## config.mk

```make
export PLATFORM = ihp-sg13g2
export DESIGN_NAME = uart_rx
export DESIGN_NICKNAME = d
export VERILOG_FILES = /design/src/rtl/uart_rx.sv
export SDC_FILE = /design/constraint.sdc
export NUM_CORES = 1
export LEC_CHECK = 0
export BUFFER_PORTS_ARGS = -buffer_cell sg13g2_buf_2
export CAP_MARGIN = 0
export CELL_PAD_IN_SITES_DETAIL_PLACEMENT = 0
export CELL_PAD_IN_SITES_GLOBAL_PLACEMENT = 1
export CORE_ASPECT_RATIO = 1.1
export CORE_MARGIN = 22
export CORE_UTILIZATION = 42
export DETAILED_ROUTE_END_ITERATION = 10
export HOLD_SLACK_MARGIN = 0.03
export PLACE_DENSITY_LB_ADDON = 0.1
export REMOVE_ABC_BUFFERS = 1
export SYNTH_ARGS = -nofsm -noshare
export SYNTH_HDL_FRONTEND = slang
export SYNTH_SLANG_ARGS = --single-unit
```

## constraint.sdc

```tcl
create_clock -name clk -period 1.1 [get_ports clk]
set_clock_uncertainty 0.15 [all_clocks]
set_input_delay 0.11 -clock clk [delete_from_list [all_inputs] [get_ports clk]]
set_output_delay 0.11 -clock clk [all_outputs]
set_load 0.1 [all_outputs]
```

## src/rtl/uart_rx.sv

```systemverilog
// UART receiver: two-flop input synchroniser, OVS-oversampled start/data/stop
// sampling at mid-bit, one-clock rx_done / frame_err pulses.
module uart_rx #(
    parameter int OVS       = 16,
    parameter int DATA_BITS = 8
) (
    input  logic                 clk,
    input  logic                 rst,
    input  logic                 baud_tick,
    input  logic                 rx_line,
    output logic [DATA_BITS-1:0] data_out,
    output logic                 rx_done,
    output logic                 frame_err,
    output logic                 busy
);

    localparam int CW = (OVS > 1) ? $clog2(OVS) : 1;
    localparam int BW = (DATA_BITS > 1) ? $clog2(DATA_BITS) : 1;
    localparam logic [CW-1:0] TICK_HALF = CW'(OVS / 2 - 1);
    localparam logic [CW-1:0] TICK_LAST = CW'(OVS - 1);
    localparam logic [BW-1:0] BIT_LAST  = BW'(DATA_BITS - 1);

    typedef enum logic [1:0] {
        IDLE  = 2'd0,
        START = 2'd1,
        DATA  = 2'd2,
        STOP  = 2'd3
    } state_t;

    state_t                 state_q, state_d;
    logic [CW-1:0]          tick_q, tick_d;
    logic [BW-1:0]          bit_q, bit_d;
    logic [DATA_BITS-1:0]   shift_q, shift_d;
    logic [DATA_BITS-1:0]   data_q, data_d;
    logic                   done_q, done_d;
    logic                   err_q, err_d;
    logic                   busy_q, busy_d;
    logic                   sync_meta_q;
    logic                   rx_s_q;
    logic                   stop_sample;

    // State register: everything, including the registered outputs.
    always_ff @(posedge clk) begin
        if (rst) begin
            state_q     <= IDLE;
            tick_q      <= '0;
            bit_q       <= '0;
            shift_q     <= '0;
            data_q      <= '0;
            done_q      <= 1'b0;
            err_q       <= 1'b0;
            busy_q      <= 1'b0;
            sync_meta_q <= 1'b1;
            rx_s_q      <= 1'b1;
        end else begin
            state_q     <= state_d;
            tick_q      <= tick_d;
            bit_q       <= bit_d;
            shift_q     <= shift_d;
            data_q      <= data_d;
            done_q      <= done_d;
            err_q       <= err_d;
            busy_q      <= busy_d;
            sync_meta_q <= rx_line;
            rx_s_q      <= sync_meta_q;
        end
    end

    // Next-state logic; nothing moves between baud ticks.
    always_comb begin
        state_d = state_q;
        tick_d  = tick_q;
        bit_d   = bit_q;
        shift_d = shift_q;
        if (baud_tick) begin
            unique case (state_q)
                IDLE: begin
                    if (!rx_s_q) begin
                        state_d = START;
                        tick_d  = '0;
                    end
                end
                START: begin
                    if (tick_q == TICK_HALF) begin
                        tick_d  = '0;
                        bit_d   = '0;
                        state_d = rx_s_q ? IDLE : DATA;
                    end else begin
                        tick_d = tick_q + CW'(1);
                    end
                end
                DATA: begin
                    if (tick_q == TICK_LAST) begin
                        tick_d  = '0;
                        shift_d = {rx_s_q, shift_q[DATA_BITS-1:1]};
                        if (bit_q == BIT_LAST) begin
                            state_d = STOP;
                        end else begin
                            bit_d = bit_q + BW'(1);
                        end
                    end else begin
                        tick_d = tick_q + CW'(1);
                    end
                end
                STOP: begin
                    if (tick_q == TICK_LAST) begin
                        tick_d  = '0;
                        state_d = IDLE;
                    end else begin
                        tick_d = tick_q + CW'(1);
                    end
                end
                default: state_d = IDLE;
            endcase
        end
    end

    assign stop_sample = baud_tick && (state_q == STOP) && (tick_q == TICK_LAST);

    // Output logic: pulses and data update are computed here and registered,
    // so busy drops in the same cycle rx_done/frame_err rises.
    always_comb begin
        data_d = data_q;
        done_d = 1'b0;
        err_d  = 1'b0;
        busy_d = (state_d != IDLE);
        if (stop_sample) begin
            if (rx_s_q) begin
                data_d = shift_q;
                done_d = 1'b1;
            end else begin
                err_d = 1'b1;
            end
        end
    end

    assign data_out  = data_q;
    assign rx_done   = done_q;
    assign frame_err = err_q;
    assign busy      = busy_q;

endmodule
```

Word level (Yosys, flattened, before mapping)

Index checks and enable logic that the tools add are counted.

Add/sub/neg operators: 2
Eq/ne operators: 10
Muxes and demuxes: 18
Bitwise logic cells: 1
Reductions and logical operators: 11

Operators by type and width:

| cell                  | number |
|---|---|
| $mux W2               | 7 |
| $mux W4               | 3 |
| $pmux W4 S3           | 1 |
| $mux W3               | 3 |
| $ne A2 B2 Y1 const B  | 4 |
| $pmux W2 S4           | 1 |
| $pmux W3 S2           | 1 |
| $reduce_and A5 Y1     | 1 |
| $add A4 B1 Y4 const B | 1 |
| $eq A2 B2 Y1 const B  | 2 |
| $eq A4 B3 Y1 const B  | 1 |
| $eq A4 B4 Y1 const B  | 1 |
| $reduce_and A2 Y1     | 2 |
| $reduce_bool A2 Y1    | 2 |
| $reduce_or A2 Y1      | 2 |
| $add A3 B1 Y3 const B | 1 |
| $eq A3 B3 Y1 const B  | 1 |
| $reduce_and A3 Y1     | 1 |
| $eq A2 B1 Y1 const B  | 1 |
| $logic_and A1 B1 Y1   | 2 |
| $logic_not A2 Y1      | 1 |
| $mux W1               | 2 |
| $not A1 Y1            | 1 |

Register bits after elaboration: 30
Bits of input ports: 4
Output and inout port bits: 11
Logic and storage cells: 52

Depth between registers and ports, before layout

Gate-level depths: netlist (run 1).

Depth after elaboration: 6
Gate-level depth with buffers: 7
Mapped depth without buffers: 5

Worst setup path after synthesis (run 1)

Ideal clock, no wire load.

Path kind: register -> register
Start: reg tick_q[0]
End: reg data_q[0] (netlist: data_out[0])
Setup time: 0.117 ns
Data arrival time: 0.966 ns
Required time: 0.833 ns
Setup slack: -0.133 ns
Stages on the path, launching flop included: 7
Path buffers: 1
Period minus slack after synthesis: 1.233 ns
Cell sequence: dfrbpq_1 and4_2 nand3_1 or2_1 buf_8 mux2_1 and2_1

Cells in the longest elaborated chain, start to end: 3

RTL lines:

| what                        | line | source |
|---|---|---|
| from (decl)                 | 31   | `logic [CW-1:0] tick_q, tick_d;` |
| from (signal assigned)      | 57   | `tick_q <= tick_d;` |
| $eq A4 B4 Y1                | 118  | `assign stop_sample = baud_tick && (state_q == STOP) && (tick_q == TICK_LAST);` |
| $logic_and A1 B1 Y1         | 118  |  |
| $reduce_and A2 Y1 (no line) | -    |  |
| to (signal assigned)        | 60   | `data_q <= data_d;` |
| to (decl)                   | 34   | `logic [DATA_BITS-1:0] data_q, data_d;` |

No other way between the ends.
A chain may end at the register's enable or synchronous reset.

Final worst setup path (run 1)

Start: reg tick_q[1]
End: reg shift_q[5]

Cells in the longest elaborated chain, start to end: 2

RTL lines:

| what                        | line | source |
|---|---|---|
| $eq A4 B4 Y1                | 93   | `if (tick_q == TICK_LAST) begin` |
| $reduce_and A3 Y1 (no line) | -    |  |
| to (signal assigned)        | 59   | `shift_q <= shift_d;` |
| to (decl)                   | 33   | `logic [DATA_BITS-1:0] shift_q, shift_d;` |

No other way between the ends.

==> results_dict.tcl, run 1 <==
set metrics [dict create \
    ios 15 \
    fin_ws_ps -100 \
    grt_pass1_wl_um 6580 \
    rows 21 \
    netlist_top_cells_area "dfrbpq_1 56%, mux2_1 7.0%, nand2_1 5.0%" \
    drt_first_pass_iters 4 \
    cpMostUsedCell "buf_8" \
    vdd_ir_drop_max_mv 2.21 \
    dp_hpwl_um 3260 \
    hp-class "in -> reg" \
    grt_overflow 0 \
    cp.buffers_inverters 3 \
    relSlewSlack_pct 91.3 \
    criticalPathCategory "reg -> reg" \
    nFillCells 329 \
    fmax_ghz 0.833 \
    cp_max_fo 8 \
    path_clk_slew_ps 30 \
    cp_top_family "simple AND/OR/NAND/NOR gates" \
    hp-start "baud_tick" \
    die_h_um 127 \
    die_w_um 119 \
    drt-initial-drc-count 94 \
    drv_cap 0 \
    cts_sinks 30 \
    drive_gt1_share_pct 15.9 \
    place_ws_ps -99.2 \
    crit_path_start_kind "flop" \
    violations "setup timing" \
    vias 1091 \
    drt-total-wl_um 4120 \
    clock_latency_ps 220 \
    wl_metal2_um 2550 \
    rrSetupSlack_ps -100 \
    hold_violations 0 \
    nets 224 \
    synth_warnings 1 \
    area_delta_synth_final_pct 26.0 \
    timing.hold.ws_ps 96.0 \
    cpMaxStageDelayCell "and4_2" \
    synth_top_cell_by_area "dfrbpq_1" \
    required_ps 1040 \
    gp_congestion 0.468 \
    end_kind "flop" \
    finalCritPeriodShare_pct 109 \
    io_buffers 14 \
    worstPathArrival_ps 1140 \
    finalCriticalPeriod_ps 1200 \
    p_per_area_mw_per_mm2 642 \
    diodes 0 \
    layout_common_cells "30 x tiehi, 28 x dfrbpq_1, 20 x buf_1" \
    synth_top_area_share_pct 56.3 \
    yosysUniqueCellTypes 23 \
    core_mm2 0.00594 \
    initial_core_util_pct 43.9 \
    grt_start_max_net_pins 9 \
    syn_avg_cell_area_um2 17.7 \
    synthFlopType "dfrbpq_1" \
    n_tap_cell 0 \
    finalSetupViolCount 20 \
    worstSetupStartpoint "tick_q[1]" \
    cts-root-buf "buf_4" \
    final-max-slew-violation-count 0 \
    p_leak_uw 0.184 \
    outcome "finished with violations" \
    drv_fanout 0 \
    antenna_left 0 \
    multi_input_area_mm2 0.00103 \
    antenna_found_initial 0 \
    route.metal4.wl_um 46 \
    rsz0062_at_grt "yes" \
    drc 0 \
    ys_ff_latch 30 \
    synth-seq-area-share_pct 56.3 \
    vias_per_cell 4.96 \
    synthesis.area_mm2 0.00261 \
    final_common_cell "tiehi" \
    cp_num_cells 7 \
    critPathMaxStageDelay_ps 190 \
    reg2reg_depth 7 \
    clockBufferDepth 2 \
    regArea_mm2 0.00147 \
    cts_made_buffers 9 \
    cp_cell_sequence "and4_2 > buf_1 > buf_8 > and3_2 > buf_8 > nand2_1 > a21oi_2" \
    rr_startpoint "tick_q[1]" \
    worstHoldPathCells 5 \
    wl_metal3_um 1520 \
    grt_pass1_vias 1069 \
    grtUsageTotal_pct 4.17 \
    wl_per_cell_um 18.7 \
    netlist_instances 147 \
    worst_pin_slew_ps 218 \
    cts_tree "built" \
    floorplan.die_area_mm2 0.0151 \
    htreeDepth 3 \
]
-- path summary, 6_finish.rpt --
check,endpoint
min,tick_q[0]
max,shift_q[5]
min reg2reg,rx_s_q
max reg2reg,shift_q[5]
-- routing by layer --
| metal | up-vias | GRT usage, % | share of wire (%) |
|---|---|---|---|
| Metal5 | - | 0 | 0 |
| Metal4 | 0 | 0 | 1.1 |
| Metal3 | 9 | 5.75 | 37 |
| Metal2 | 442 | 11.7 | 62 |
| Metal1 | 640 | - | - |
-- state kept, by name, indices dropped and copies added (netlist names) --
register,cells
frame_err,1
sync_meta_q,1
rx_s_q,1
shift_q,8
data_out,8
busy,1
rx_done,1
state_q,2
bit_q,3
tick_q,4
-- worst min-delay path, delay by kind of cell --
kind                   cells  cell delay, ps
buffers and inverters      2             130
and+or+nand+nor            2             110
AOI/OAI and AO/OA          1              70
-- logic make-up after synthesis --
group,after synthesis,synth area share [%]
compound gates,30,11.1
flops,30,56.3
simple gates,64,20.9
mux,10,6.95
buf+inv,12,4.38
other cells,1,0.278
-- stage by stage --
step	setup TNS [ps]	instance area (um2)	utilization, %	cells	total power, uW
2_1_floorplan	-1400	2730	-	168	1540
3_3_place_gp	-1040	3060	51.5	205	1570
3_5_place_dp	-1370	3060	51.5	205	1570
4_1_cts	-1030	3280	55.2	222	2140
5_1_grt	-2900	3290	55.3	220	2190
6_report	-1450	3290	55.3	220	2110
-- power by group --
part,switching [uW],total (uW),internal (uW)
Clock,246,549,303
Combinational,52.6,77.8,25.2
Sequential,3.98,1480,1480
-- cells in the mapped netlist, drive strengths merged, types with 2 or more instances --
cell,count
dfrbpq,30
and2,10
nand2b,2
nor2,13
nand3,6
a22oi,5
nand2,18
and3,3
nor2b,3
mux2,10
nor3,2
or2,5
inv,4
a21oi,13
buf,8
o21ai,10
-- timing repair --
action,4_1_cts,5_1_grt
hold buffers,2,0
endpoints found under the setup margin,20,24
gates resized for setup,6,2
setup buffers,5,2
endpoints found under the hold margin,6,0
pin swaps,1,2
-- cell type report --
| class | instances | share of cell area [%] |
|---|---|---|
| timing repair buffer | 41 | 12.1 |
| sequential | 30 | 44.8 |
| tie | 30 | 6.62 |
| clock buffer | 9 | 3.97 |
| clock inverter | 2 | 0.331 |
| inverter | 4 | 0.662 |
| multi-input combinational | 104 | 31.5 |
Power figures use the tool's default switching activity.
==> run 2, diff against run 1 <==
CORE_UTILIZATION = 50   (was 42)
CTS_CLUSTER_DIAMETER = 60   (was unset)
SKIP_LAST_GASP = 1   (was unset)
clock period = 1.4 ns   (was 1.1 ns; I/O delays follow)
==> run 2 against run 1 <==
The run now ends clean. Non-clock buffer count fell by 10. Combinational power shrank 26%. Cell area fell by 4.5%. Register-to-register slack improved by 180 ps. Final cell count is 4.5% lower. Critical path type unchanged. Largest power group unchanged.
==> results_dict.tcl, run 2 (synthesis gave the netlist of run 1 again) <==
set metrics [dict create \
    die_h_um 120 \
    clockBufferDepth 2 \
    cp_top_family "simple AND/OR/NAND/NOR gates" \
    clkPwrFrac_pct 26.0 \
    grtUsageTotal_pct 4.36 \
    grt_pass1_wl_um 6150 \
    reg2reg_depth 6 \
    cp_max_fo 7 \
    antenna_left 0 \
    hold_buffers 2 \
    cts_resized 0 \
    grt_start_max_net_pins 9 \
    p_leak_uw 0.126 \
    outcome "completed" \
    end_kind "flop" \
    rows 19 \
    drive_gt1_share_pct 12.4 \
    core_mm2 0.00493 \
    finalCriticalPeriod_ps 1320 \
    drv_cap 0 \
    clock_latency_ps 210 \
    cp.buffers_inverters 1 \
    cp_cell_sequence "and4_2 > nand3_1 > or2_1 > buf_2 > mux2_1 > and2_1" \
    drv_fanout 0 \
    post-cts-setup-buffers 0 \
    worstPathArrival_ps 1260 \
    vdd_ir_drop_max_mv 4.50 \
    ios 15 \
    worst_pin_slew_ps 218 \
    drt_first_pass_iters 4 \
    final-max-slew-violation-count 0 \
    nets 214 \
    die_w_um 113 \
    gp_congestion 0.472 \
    rsz0062_at_grt "no" \
    seq_power_share_pct 70.5 \
    cts_sinks 30 \
    area_delta_synth_final_pct 20.4 \
    fin_ws_ps 81.5 \
    vias_per_cell 5.25 \
    critPathMaxStageDelay_ps 220 \
    relSlewSlack_pct 91.3 \
    hold_violations 0 \
    intPower_uw 1420 \
    dp_hpwl_um 3080 \
    crit_path_start_kind "flop" \
    finalCritPeriodShare_pct 94.2 \
    tns_ps 0 \
    floorplan.die_area_mm2 0.0135 \
    required_ps 1350 \
    power_frac_comb_pct 3.5 \
    criticalPathCategory "reg -> reg" \
    io_buffers 14 \
    place_ws_ps 59.2 \
    initial_core_util_pct 52.9 \
    grt_pass1_vias 1053 \
    design_area_mm2 0.00314 \
    cp_num_cells 6 \
    cts_made_buffers 9 \
    n_tap_cell 0 \
    diodes 0 \
    nFillCells 247 \
    layout_common_cells "30 x dfrbpq_1, 30 x tiehi, 18 x nand2_1" \
    finalSetupViolCount 0 \
    worstHoldPathCells 4 \
    drt-initial-drc-count 52 \
    swShare_pct 14.2 \
    drc 0 \
    wl_per_cell_um 18.3 \
    postPlaceCellArea_mm2 0.00297 \
    htreeDepth 3 \
    p_per_area_mw_per_mm2 526 \
    cpMaxStageDelayCell "and4_2" \
    power_switching_uw 234 \
    dp_cells 197 \
    hp-class "in -> reg" \
    cts_tree "built" \
    path_clk_slew_ps 40 \
    drt-total-wl_um 3850 \
    vias 1103 \
    antenna_found_initial 0 \
    final_cells 210 \
    fmax_ghz 0.758 \
    grt_overflow 0 \
    cts-root-buf "buf_4" \
]
[run 2: metrics by stage]
step	hold WS [ps]	util (%)	total power, uW
floorplan	42.7	-	1210
global placement	126	60.2	1230
detailed placement	136	60.2	1230
CTS	68.0	63.7	1670
global route	85.4	63.7	1710
finish	77.5	63.7	1650
[run 2: layout make-up]
cell class / instances / area (um2) / share of cell area (%)
clock buffers: 9 / 131 / 4.16
flip-flops and latches: 30 / 1470 / 46.8
inverters: 4 / 21.8 / 0.693
clock inverters: 2 / 10.9 / 0.347
tie cells: 30 / 218 / 6.93
repair buffers: 31 / 272 / 8.67
multi-input cells: 104 / 1020 / 32.4
[run 2: routing by layer]
layer	part of all wire [%]	wire, um	vias to the layer above	track usage [%]
Metal4	3.2	123	2	0
Metal1	-	-	620	-
Metal5	0.10	4	-	0
Metal2	58	2250	455	12.5
Metal3	38	1470	26	5.80
[run 2: final timing paths]
kind                    start           to  slack (ps)
setup / recovery    tick_q[1]  data_out[6]          80
hold / removal      baud_tick    tick_q[0]          80
setup reg to reg    tick_q[1]  data_out[6]          80
hold reg to reg   sync_meta_q       rx_s_q         140
[run 2: power groups by stage]
stage / clock (uW) / combinational (uW) / sequential, uW
after CTS: 451 / 56.5 / 1170
after global routing: 484 / 65.0 / 1170
after global placement: 0 / 51.7 / 1180
after floorplan: 0 / 23.5 / 1190
after detailed placement: 0 / 53.0 / 1180
final: 430 / 57.6 / 1170
[run 2: worst min-delay path, delay by kind of cell]
kind,cells,cell delay [ps]
and+or+nand+nor,2,120
AOI/OAI and AO/OA,1,80
buffers and inverters,1,70
